<file path="src/rtl/vga_dither_output.sv">
// rtl/vga_dither_output.sv - 4x4 ordered-dither colour reduction with aligned sync outputs
//
// Two-stage pixel pipeline feeding the VGA connector.
//   Stage 1 registers colour, visible, syncs and the Bayer threshold for the pixel.
//   Stage 2 adds the threshold, saturates, quantises to OUT_BITS and blanks.
// Ports:
//   i_clk, i_rst_n          pixel clock, asynchronous active-low reset
//   i_hsync, i_vsync        syncs from the sync generator
//   i_visible               pixel lies inside the active area
//   i_hpos, i_vpos          beam column / row
//   i_r, i_g, i_b           IN_BITS colour per channel
//   o_vga_hsync/vsync       syncs delayed 2 cycles
//   o_vga_r/g/b             OUT_BITS dithered colour, 2 cycles after input
//   o_frame                 2-bit frame counter that rotates the pattern rows
module vga_dither_output #(
  parameter int IN_BITS     = 8,
  parameter int OUT_BITS    = 3,
  parameter int DITHER_EN   = 1,
  parameter int TEMPORAL_EN = 1,
  parameter bit SYNC_IDLE   = 1'b1
) (
  input  logic                i_clk,
  input  logic                i_rst_n,
  input  logic                i_hsync,
  input  logic                i_vsync,
  input  logic                i_visible,
  input  logic [9:0]          i_hpos,
  input  logic [9:0]          i_vpos,
  input  logic [IN_BITS-1:0]  i_r,
  input  logic [IN_BITS-1:0]  i_g,
  input  logic [IN_BITS-1:0]  i_b,
  output logic                o_vga_hsync,
  output logic                o_vga_vsync,
  output logic [OUT_BITS-1:0] o_vga_r,
  output logic [OUT_BITS-1:0] o_vga_g,
  output logic [OUT_BITS-1:0] o_vga_b,
  output logic [1:0]          o_frame
);

  // Scales the 0..15 Bayer entry to one output LSB step of the input range.
  localparam int SHIFT = IN_BITS - OUT_BITS - 4;

  function automatic logic [3:0] bayer(input logic [1:0] row, input logic [1:0] col);
    logic [3:0] v;
    case ({row, col})
      4'd0:  v = 4'd0;
      4'd1:  v = 4'd8;
      4'd2:  v = 4'd2;
      4'd3:  v = 4'd10;
      4'd4:  v = 4'd12;
      4'd5:  v = 4'd4;
      4'd6:  v = 4'd14;
      4'd7:  v = 4'd6;
      4'd8:  v = 4'd3;
      4'd9:  v = 4'd11;
      4'd10: v = 4'd1;
      4'd11: v = 4'd9;
      4'd12: v = 4'd15;
      4'd13: v = 4'd7;
      4'd14: v = 4'd13;
      default: v = 4'd5;
    endcase
    return v;
  endfunction

  // Sum is one bit wider so an overflow saturates instead of wrapping to black.
  function automatic logic [OUT_BITS-1:0] quant(input logic [IN_BITS-1:0] c,
                                                input logic [IN_BITS-1:0] t);
    logic [IN_BITS:0] s;
    s = {1'b0, c} + {1'b0, t};
    if (s[IN_BITS]) return '1;
    return s[IN_BITS-1 -: OUT_BITS];
  endfunction

  logic [1:0]          frame_q, frame_d;
  logic [1:0]          row;
  logic [3:0]          b_val;
  logic [IN_BITS-1:0]  thr_d, thr_q;
  logic [IN_BITS-1:0]  r_q, g_q, b_q;
  logic                vis_q, hs1_q, vs1_q;
  logic                hs2_q, vs2_q;
  logic [OUT_BITS-1:0] ro_d, go_d, bo_d;
  logic [OUT_BITS-1:0] ro_q, go_q, bo_q;

  // Frame ticks at (0,0); the (0,0) pixel itself still sees the old value.
  always_comb begin
    frame_d = frame_q;
    if (i_hpos == 10'd0 && i_vpos == 10'd0) frame_d = frame_q + 2'd1;
  end

  always_comb begin
    row   = (TEMPORAL_EN != 0) ? (i_vpos[1:0] + frame_q) : i_vpos[1:0];
    b_val = bayer(row, i_hpos[1:0]);
    thr_d = (DITHER_EN != 0) ? ({{(IN_BITS-4){1'b0}}, b_val} << SHIFT) : '0;
  end

  always_comb begin
    ro_d = '0;
    go_d = '0;
    bo_d = '0;
    if (vis_q) begin
      ro_d = quant(r_q, thr_q);
      go_d = quant(g_q, thr_q);
      bo_d = quant(b_q, thr_q);
    end
  end

  always_ff @(posedge i_clk or negedge i_rst_n) begin
    if (!i_rst_n) begin
      frame_q <= 2'd0;
      thr_q   <= '0;
      r_q     <= '0;
      g_q     <= '0;
      b_q     <= '0;
      vis_q   <= 1'b0;
      hs1_q   <= SYNC_IDLE;
      vs1_q   <= SYNC_IDLE;
      hs2_q   <= SYNC_IDLE;
      vs2_q   <= SYNC_IDLE;
      ro_q    <= '0;
      go_q    <= '0;
      bo_q    <= '0;
    end else begin
      frame_q <= frame_d;
      thr_q   <= thr_d;
      r_q     <= i_r;
      g_q     <= i_g;
      b_q     <= i_b;
      vis_q   <= i_visible;
      hs1_q   <= i_hsync;
      vs1_q   <= i_vsync;
      hs2_q   <= hs1_q;
      vs2_q   <= vs1_q;
      ro_q    <= ro_d;
      go_q    <= go_d;
      bo_q    <= bo_d;
    end
  end

  assign o_vga_hsync = hs2_q;
  assign o_vga_vsync = vs2_q;
  assign o_vga_r     = ro_q;
  assign o_vga_g     = go_q;
  assign o_vga_b     = bo_q;
  assign o_frame     = frame_q;

endmodule

</file>
<file path="config.mk">
export PLATFORM = asap7
export DESIGN_NAME = vga_dither_output
export DESIGN_NICKNAME = d
export VERILOG_FILES = /design/src/rtl/vga_dither_output.sv
export SDC_FILE = /design/constraint.sdc
export NUM_CORES = 1
export LEC_CHECK = 0
export BUFFER_PORTS_ARGS = -buffer_cell BUFx2_ASAP7_75t_R
export CORE_MARGIN = 1
export CORE_UTILIZATION = 45
export CORNER = TC
export CTS_CLUSTER_DIAMETER = 40
export DETAILED_ROUTE_END_ITERATION = 8
export PLACE_DENSITY = 0.75
export SKIP_LAST_GASP = 1
export SLEW_MARGIN = 0
export SYNTH_ARGS = -nofsm -noshare
export SYNTH_HDL_FRONTEND = slang
export SYNTH_SLANG_ARGS = --single-unit
</file>
<file path="constraint.sdc">
# times in ps, capacitances in fF
create_clock -name i_clk -period 205 [get_ports i_clk]
set_input_delay 20.5 -clock i_clk [delete_from_list [all_inputs] [get_ports i_clk]]
set_output_delay 20.5 -clock i_clk [all_outputs]
set_load 2 [all_outputs]
</file>
==> impl_metrics.json, run 1 <==
{
  "io_pins": 62,
  "ir_drop_uv": 2710,
  "start_util_pct": 46.8,
  "timing.final.ws_setup_ps": -29.4,
  "drtAntennaViolNets": 0,
  "gr-max-usage-layer": "M3",
  "critPathMaxStageDelay_ps": 87,
  "crit_required_ps": 243,
  "utilization_pct": 74.4,
  "min_period_over_period_pct": 114,
  "seq_area_frac_synth_pct": 61.2,
  "final_cell_area_um2": 40.4,
  "core_um2": 54.3,
  "fmax_ghz": 4.27,
  "cts_max_path_buffers": 2,
  "power_density_nw_per_um2": 10800,
  "r2r-start": "thr_q[4]$_DFF_PN0_",
  "power_uw": 437,
  "grt_max_degree": 20,
  "post-route-min-period_ps": 234,
  "finalHoldViolations": 0,
  "finalNetCount": 380,
  "crit_type": "register to register",
  "die_w_um": 9.51,
  "crit_slowest_cell": "DFFASRHQNx1",
  "track_usage_pct": 7.62,
  "die_y_um": 9.51,
  "first_iter_violations": 37,
  "synth_area_per_cell_um2": 0.187,
  "antenna_cells": 0,
  "regToRegEndpoint": "o_vga_r[2]$_DFF_PN0_",
  "crit_family": "flip-flops",
  "startpoint": "thr_q[4]$_DFF_PN0_",
  "drcViolationCount": 0,
  "yosys_warnings": 1,
  "drt-total-wl_um": 493,
  "slew-limit-headroom_pct": 79.8,
  "cts_tree": "built",
  "hpwl_um": 337,
  "syn_area_um2": 25.4,
  "htree_levels": 2,
  "finalSetupViolations": 9,
  "synth.largest_area_cell": "DFFASRHQNx1",
  "io_buffers": 58,
  "rows": 27,
  "globalplace.congestion": 0.537,
  "grt_use_m2_pct": 11.8,
  "reg2reg_slack_ps": -29,
  "yosys-top-cells-count": "41 x DFFASRHQNx1, 22 x INVx1, 7 x OA21x2, 7 x OR2x2, 7 x OR4x1",
  "ys_ff_latch": 41,
  "fin_skew_ps": 6.22,
  "grt_pass1_vias": 2107,
  "grt_pass1_wl_um": 862,
  "layout-drive-gt1-share_pct": 57.5,
  "critPathArrivalTime_ps": 273,
  "rsz0062_at_grt": "true",
  "grt_remaining_overflow": 0,
  "area_growth_pct": 59.0,
  "drt-pass1-iter-count": 4,
  "cp_num_buf_inv": 1,
  "m4_usage_pct": 4.82,
  "num_vias": 1953,
  "worst_pin_slew_ps": 64.6,
  "failed_checks": "setup timing",
  "status": "finished, violations left",
  "startpoint_type": "register",
  "worstPathMaxFanout": 7,
  "synth-async-reset-ratio_pct": 100,
  "synth_most_common_cell": "DFFASRHQNx1",
  "clkTransAtPathRegs_ps": 40,
  "postPlaceCellArea_um2": 33.8,
  "cts_root_buf": "BUFx2",
  "yosysUniqueCellTypes": 31,
  "cap_viol_max_count": 0,
  "synthFlopType": "DFFASRHQNx1",
  "finalMaxSlewViolations": 0,
  "min-delay-path-class": "primary input to async pin",
  "ff2ff_path_depth": 5,
  "endpoint_kind": "register",
  "crit_chain": "BUFx6f, OAI22x1, AO32x1, AND3x1, OA21x2",
  "viasPerCell": 5.06,
  "cts_made_buffers": 5,
  "synth_top_cell_area_share_pct": 61.2,
  "cts_sinks": 41,
  "p_leak_uw": 0.0261,
  "synthTopCellsByArea": "DFFASRHQNx1 61%, INVx1 3.8%, OA21x2 2.8%",
  "global_route.usage.m3_pct": 17.0,
  "dieArea_um2": 90.5,
  "clk_latency_ps": 56,
  "fin_hold_ws_ps": 3.56,
  "wl_per_cell_um": 1.28,
  "postSynthCellCount": 136
}
## cells in the final DEF, fill, tap and decap left out, types with 2 or more instances in the layout
cell type,instances
AND2x2,4
AND3x1,2
AO221x1,3
AOI211x1,4
AOI21x1,2
AOI22x1,2
BUFx2,143
BUFx3,11
BUFx6f,2
DFFASRHQNx1,41
INVx1,21
NAND2x1,3
NOR2x1,3
OA21x2,7
OA31x2,2
OAI22x1,3
OR2x2,7
OR3x1,4
OR4x1,7
TIEHIx1,41
XNOR2x2,3
XOR2x2,3
## report_power, final
group | leakage (µW) | internal, µW | switching [µW]
Clock | 0.000759 | 45.5 | 78.1
Combinational | 0.0182 | 63.5 | 45.4
Sequential | 0.00717 | 194 | 10.3
Total | 0.0261 | 303 | 134
## metal layers
layer | routed length, µm | vias up | share of wire (%)
M1 | - | 806 | -
M2 | 142 | 1019 | 29
M3 | 262 | 92 | 53
M4 | 58 | 36 | 12
M5 | 30 | 0 | 6.1
M6 | 0 | 0 | 0
M7 | 0 | - | 0
## worst min-delay path, stage by stage
cell and delay, ps:
BUFx2 13, BUFx2 15, BUFx2 19, BUFx3 26
## layout make-up
class	count	area [µm²]
sequential	41	15.5
fill	273	13.9
timing repair buffer	151	11.3
multi-input combinational	69	8.50
tie	41	1.79
tap	54	1.57
inverter	22	0.977
clock buffer	6	0.539
clock inverter	2	0.160
## per-stage QoR
stage               setup WS (ps)  TNS (ps)  instances
finish                      -29.4      -214        386
global route                -34.1      -263        386
CTS                         -28.7      -209        386
detailed placement          -20.5      -139        297
global placement            -19.1      -127        297
floorplan                   -16.1     -57.7        176
## cells by family (layout without fill, tap and decap cells)
family	Yosys count	count (layout)	synth area share (%)
flops	41	41	61.2
simple gates	31	31	11.1
compound gates	30	30	17.3
buf+inv	25	181	5.22
xor+xnor	7	7	4.48
fa+ha+maj	1	1	0.516
other cells	1	41	0.172
## flip-flops by register name, indices dropped and copies added, names as in the netlist
signal       cells
b_q              7
g_q              7
r_q              7
thr_q            4
o_vga_b          3
o_vga_g          3
o_vga_r          3
o_frame          2
hs1_q            1
o_vga_hsync      1
o_vga_vsync      1
vis_q            1
vs1_q            1
## repair_timing
| item | 4_1_cts | 5_1_grt |
|---|---|---|
| setup endpoints to repair | 9 | 10 |
| hold buffers | 80 | 0 |
| setup buffers | 1 | 0 |
| endpoints found under the hold margin | 40 | 0 |
| gates resized for setup | 0 | 1 |
| pin swaps | 6 | 1 |
## worst max path at each step
stage / to / slack, ps / cells after the start
after global routing: o_vga_r[2]$_DFF_PN0_ / -34 / 5
after global placement: o_vga_r[2]$_DFF_PN0_ / -19 / 5
after CTS: o_vga_r[2]$_DFF_PN0_ / -29 / 5
after detailed placement: o_vga_r[2]$_DFF_PN0_ / -20 / 5
after floorplan: o_vga_b[1]$_DFF_PN0_ / -16 / 4
final: o_vga_r[2]$_DFF_PN0_ / -29 / 5
No activity file was read; power rests on OpenSTA's default activity.
==> inputs of run 2 (changes only) <==
Settings changed: ABC_AREA set to 1, CTS_CLUSTER_DIAMETER 40 to 15, PLACE_DENSITY 0.75 to 0.74.
==> run 2 against run 1 <==
Net effect: the flow still finishes with violations (setup timing); area after synthesis up 8.1%; clock skew down 0.67 ps; largest cell class unchanged; setup slack better by 14 ps; critical endpoint is now o_vga_g[0]$_DFF_PN0_.
==> impl_metrics.json, run 2 <==
{
  "status": "finished, violations left",
  "failed_checks": "setup timing",
  "track_usage_pct": 6.96,
  "wl_per_cell_um": 1.20,
  "area_growth_pct": 56.2,
  "drt-pass1-iter-count": 2,
  "crit_type": "register to register",
  "postSynthCellCount": 167,
  "crit_family": "simple AND/OR/NAND/NOR gates",
  "seq_area_frac_synth_pct": 56.6,
  "cts_made_buffers": 5,
  "cts_sinks": 41,
  "io_buffers": 58,
  "mostFrequentLayoutCells": "144 x BUFx2, 41 x DFFASRHQNx1, 41 x TIEHIx1",
  "slew-limit-headroom_pct": 75.7,
  "drcViolationCount": 0,
  "yosys_warnings": 1,
  "critPathArrivalTime_ps": 261,
  "min-delay-path-class": "primary input to async pin",
  "grt_max_degree": 20,
  "finalSetupViolations": 9,
  "crit_required_ps": 245,
  "cap_viol_max_count": 0,
  "layout-drive-gt1-share_pct": 50.7,
  "crit_slowest_cell": "DFFASRHQNx1",
  "startpoint_type": "register",
  "drtAntennaViolNets": 0,
  "grt_remaining_overflow": 0,
  "ff2ff_path_depth": 7,
  "place_inst": 325,
  "critPathMaxStageDelay_ps": 66,
  "yosys-top-cells-count": "41 x DFFASRHQNx1, 27 x INVx1, 19 x NOR2x1",
  "clk_latency_ps": 55,
  "seqCellArea_um2": 15.5,
  "crit_chain": "BUFx6f, XNOR2x1, NOR2x1, NAND2x1, AOI21x1, AND2x4, NOR2x2",
  "start_util_pct": 46.7,
  "fmax_ghz": 4.53,
  "grt_pass1_wl_um": 858,
  "cts_tree": "built",
  "syn_area_um2": 27.5,
  "mostFrequentLayoutCell": "BUFx2",
  "synth.largest_area_cell": "DFFASRHQNx1",
  "reg2reg_slack_ps": -16,
  "cts_max_path_buffers": 2,
  "synthTopCellsByArea": "DFFASRHQNx1 57%, NOR2x1 6.1%, NAND2x1 5.7%",
  "viasPerCell": 4.98,
  "endpoint_kind": "register",
  "fin_cells": 423,
  "ir_drop_uv": 3740,
  "die_w_um": 9.81,
  "cp_num_buf_inv": 1,
  "fin_skew_ps": 5.54,
  "finalMaxSlewViolations": 0,
  "globalplace.congestion": 0.522,
  "n_fill_cell": 282,
  "finalNetCount": 415,
  "first_iter_violations": 16,
  "synth_most_common_cell": "DFFASRHQNx1",
  "worstPathMaxFanout": 7,
  "antenna_cells": 0,
  "synth-async-reset-ratio_pct": 100,
  "timing.final.ws_setup_ps": -15.6,
  "finalHoldViolations": 0,
  "p_leak_uw": 0.0290,
  "io_pins": 62,
  "drt-total-wl_um": 508,
  "grt_pass1_vias": 2160,
  "rsz0062_at_grt": "true",
  "rows": 28,
  "synthFlopType": "DFFASRHQNx1",
  "hpwl_um": 347,
  "r2r-start": "thr_q[4]$_DFF_PN0_",
  "power_uw": 441,
  "num_vias": 2105,
  "yosysUniqueCellTypes": 26,
  "dieArea_um2": 96.3,
  "min_period_over_period_pct": 108,
  "multi_input_area_um2": 10.2,
  "htree_levels": 2,
  "cts_root_buf": "BUFx2",
  "reg_top3": "b_q (7), g_q (7), r_q (7)",
  "worst_pin_slew_ps": 77.7,
  "core_um2": 58.8,
  "power_density_nw_per_um2": 10300,
  "ys_ff_latch": 41,
  "synth_top_cell_area_share_pct": 56.6,
  "regToRegEndpoint": "o_vga_g[0]$_DFF_PN0_",
  "post-route-min-period_ps": 221,
  "clkTransAtPathRegs_ps": 41,
  "synth_area_per_cell_um2": 0.164,
  "die_y_um": 9.81
}
## run 2: cell count changes after synthesis, sizes merged, moves of 6 or more
cell,change
AOI21,+8
NOR2,+17
OAI21,+9
INV,+6
NAND2,+15
OA21,-7
## run 2: cell type report
cell class	instances	share of cell area (%)
multi-input cells	93	23.8
clock inverters	2	0.408
clock buffers	6	1.02
repair buffers	156	27.7
flip-flops and latches	41	36.2
tie cells	41	4.18
inverters	28	2.96
well taps	56	3.81
## run 2: repair_timing
item | in CTS | in global routing
setup buffers | 4 | 5
setup endpoints to repair | 10 | 11
pin swaps | 8 | 6
hold endpoints to repair | 50 | 0
hold buffers | 81 | 0
resized for setup | 3 | 2
## run 2: cells by family after synthesis
kind of cell | synth area share [%]
buffers and inverters | 6.37
AO/OA/AOI/OAI | 10.1
flip-flops | 56.6
XOR/XNOR | 6.63
other | 0.159
AND/OR/NAND/NOR | 20.2
## run 2: stage by stage
step	utilization, %	hold slack [ps]	cell area [µm²]	setup TNS (ps)	setup WS [ps]
floorplan	-	-6.17	29.2	-7.05	-5.04
global placement	60.3	25.9	35.4	-51.1	-11.3
detailed placement	60.3	26.0	35.4	-76.6	-15.5
CTS	72.1	3.94	42.4	-112	-18.0
global route	73.0	3.23	42.9	-172	-22.9
finish	73.0	4.83	42.9	-102	-15.6
## run 2: report_power, final
group          internal, µW  switching [µW]
Combinational          65.3            58.3
Clock                  34.4            81.3
Sequential              193            8.88
Total                   293             149
## run 2: worst max path at each step
| stage | startpoint | endpoint | slack, ps | depth (start not counted) |
|---|---|---|---|---|
| 2_1_floorplan | thr_q[3]$_DFF_PN0_ | o_vga_r[1]$_DFF_PN0_ | -5 | 6 |
| 3_3_place_gp | thr_q[2]$_DFF_PN0_ | o_vga_b[2]$_DFF_PN0_ | -11 | 7 |
| 3_5_place_dp | thr_q[2]$_DFF_PN0_ | o_vga_b[2]$_DFF_PN0_ | -16 | 7 |
| 4_1_cts | thr_q[2]$_DFF_PN0_ | o_vga_g[0]$_DFF_PN0_ | -18 | 7 |
| 5_1_grt | thr_q[3]$_DFF_PN0_ | o_vga_r[1]$_DFF_PN0_ | -23 | 6 |
| 6_report | thr_q[4]$_DFF_PN0_ | o_vga_g[0]$_DFF_PN0_ | -16 | 7 |
## run 2: routing by layer
layer  wire (µm)  GRT usage, %  vias to the layer above  share of wire, %
M4            47          3.18                       43               9.3
M6             0             0                        0                 0
M1             -             -                      854                 -
M5            43          4.10                        0               8.5
M2           141          11.1                     1094                28
M7             0             0                        -                 0
M3           277          15.5                      114                55
## run 2: worst min-delay path, cell delays in order
cell and delay [ps]:
BUFx2 13, BUFx2 15, BUFx2 16, BUFx2 27
==> inputs of run 3 (changes only) <==
Settings changed: PLACE_DENSITY 0.74 to 0.8.
==> run 3 against run 2 <==
Net effect: the run still ends with setup timing unresolved; first-iteration DRC count rose by 140%; combinational power barely moved; register-to-register slack got worse by 5 ps; largest cell class unchanged.
==> impl_metrics.json, run 3 (synthesis results as in run 2) <==
{
  "drcViolationCount": 0,
  "layout-drive-gt1-share_pct": 51.2,
  "num_vias": 2128,
  "power_density_nw_per_um2": 10700,
  "clk_latency_ps": 58,
  "min-delay-path-class": "primary input to register",
  "power_frac_comb_pct": 26.9,
  "io_buffers": 58,
  "hpwl_um": 358,
  "drtAntennaViolNets": 0,
  "first_iter_violations": 39,
  "p_switching_uw": 154,
  "htree_levels": 2,
  "cap_viol_max_count": 0,
  "switching_share_pct": 33.3,
  "clkPwrFrac_pct": 29.6,
  "finalNetCount": 419,
  "antenna_cells": 0,
  "finalMaxSlewViolations": 0,
  "critPathArrivalTime_ps": 265,
  "pwr-share-seq_pct": 43.5,
  "min_period_over_period_pct": 110,
  "mostFrequentLayoutCells": "144 x BUFx2, 41 x DFFASRHQNx1, 41 x TIEHIx1",
  "place_inst": 329,
  "mostFrequentLayoutCell": "BUFx2",
  "failed_checks": "setup timing",
  "start_util_pct": 46.7,
  "rsz0062_at_grt": "true",
  "cts_made_buffers": 5,
  "worst_pin_slew_ps": 94.7,
  "startpoint_type": "register",
  "crit_type": "register to register",
  "fin_cells": 427,
  "ir_drop_uv": 3640,
  "slew-limit-headroom_pct": 70.4,
  "grt_pass1_vias": 2231,
  "dieArea_um2": 96.3,
  "cts_max_path_buffers": 2,
  "utilization_pct": 73.7,
  "drt-pass1-iter-count": 4,
  "io_pins": 62,
  "fmax_ghz": 4.43,
  "clkTransAtPathRegs_ps": 45,
  "cts_sinks": 41,
  "reg_top3": "b_q (7), g_q (7), r_q (7)",
  "grt_remaining_overflow": 0,
  "globalplace.congestion": 0.518,
  "p_leak_uw": 0.0298,
  "grt_pass1_wl_um": 888,
  "finalSetupViolations": 10,
  "rows": 28,
  "wl_per_cell_um": 1.26,
  "die_w_um": 9.81,
  "drt-total-wl_um": 540,
  "endpoint_kind": "register",
  "cts_root_buf": "BUFx2",
  "intPower_uw": 310,
  "worstPathMaxFanout": 5,
  "finalHoldViolations": 0,
  "viasPerCell": 4.98,
  "crit_required_ps": 244,
  "area_growth_pct": 57.8,
  "post-route-min-period_ps": 226,
  "fin_skew_ps": 7.47,
  "die_y_um": 9.81,
  "status": "finished, violations left",
  "timing.final.ws_setup_ps": -20.6,
  "cts_tree": "built",
  "track_usage_pct": 7.20,
  "grt_max_degree": 22,
  "core_um2": 58.8
}
==> run 3: layout make-up <==
cell class	count	area [µm²]
Sequential cell	41	15.5
Fill cell	280	15.4
Timing Repair Buffer	160	12.2
Multi-Input combinational cell	93	10.1
Tie cell	41	1.79
Tap cell	56	1.63
Inverter	28	1.27
Clock buffer	6	0.569
Clock inverter	2	0.204
==> run 3: path summary, 6_finish.rpt <==
kind | start | to | slack [ps] | cells past startpoint
hold reg to reg | vs1_q$_DFF_PN1_ | o_vga_vsync$_DFF_PN1_ | 46 | 1
setup reg to reg | thr_q[4]$_DFF_PN0_ | o_vga_g[0]$_DFF_PN0_ | -21 | 7
setup / recovery | thr_q[4]$_DFF_PN0_ | o_vga_g[0]$_DFF_PN0_ | -21 | 7
min in group asynchronous | i_rst_n | o_vga_hsync$_DFF_PN1_ | 7 | 5
hold / removal | i_b[5] | b_q[5]$_DFF_PN0_ | 4 | 4
max in group asynchronous | i_rst_n | hs1_q$_DFF_PN1_ | 117 | 5
==> run 3: stage by stage <==
stage                     hold slack (ps)  instance area [µm²]  setup WS [ps]  setup TNS, ps  power, µW
after detailed placement             26.0                 35.8          -11.5          -61.4        305
after global placement               25.9                 35.8          -9.37          -41.6        304
after global routing                0.671                 43.3          -27.1           -191        477
final                                4.22                 43.3          -20.6           -111        464
after floorplan                     -6.17                 29.2          -5.04          -7.05        270
after CTS                            5.09                 42.7          -19.4           -106        462
==> run 3: worst max-delay path: stages, from the launching register on <==
cell	delay, ps
DFFASRHQNx1	70
BUFx6f	25
XNOR2x1	25
NOR2x1	20
NAND2x1	19
AOI21x1	16
AND2x4	24
NOR2x2	9
==> run 3: timing repair <==
action	4_1_cts	5_1_grt
endpoints found under the setup margin	10	11
resized for setup	2	2
setup buffers	2	6
hold endpoints to repair	50	0
hold buffers	82	0
pin swaps	4	1
cloned	0	0
==> run 3: routing by layer <==
metal  vias to the layer above  track usage, %  part of all wire, %  wire, µm
M5                           0            3.76                  7.4        40
M3                         113            16.5                   57       308
M7                           -               0                    0         0
M6                           0               0                    0         0
M1                         863               -                    -         -
M2                        1114            11.2                   26       140
M4                          38            3.56                  9.4        51
==> run 3: power groups by stage <==
| stage | Combinational [µW] | Clock [µW] | Sequential (µW) |
|---|---|---|---|
| after detailed placement | 97.0 | 0 | 208 |
| after CTS | 123 | 137 | 202 |
| final | 125 | 138 | 202 |
| after global placement | 95.6 | 0 | 208 |
| after global routing | 131 | 144 | 203 |
| after floorplan | 62.6 | 0 | 207 |
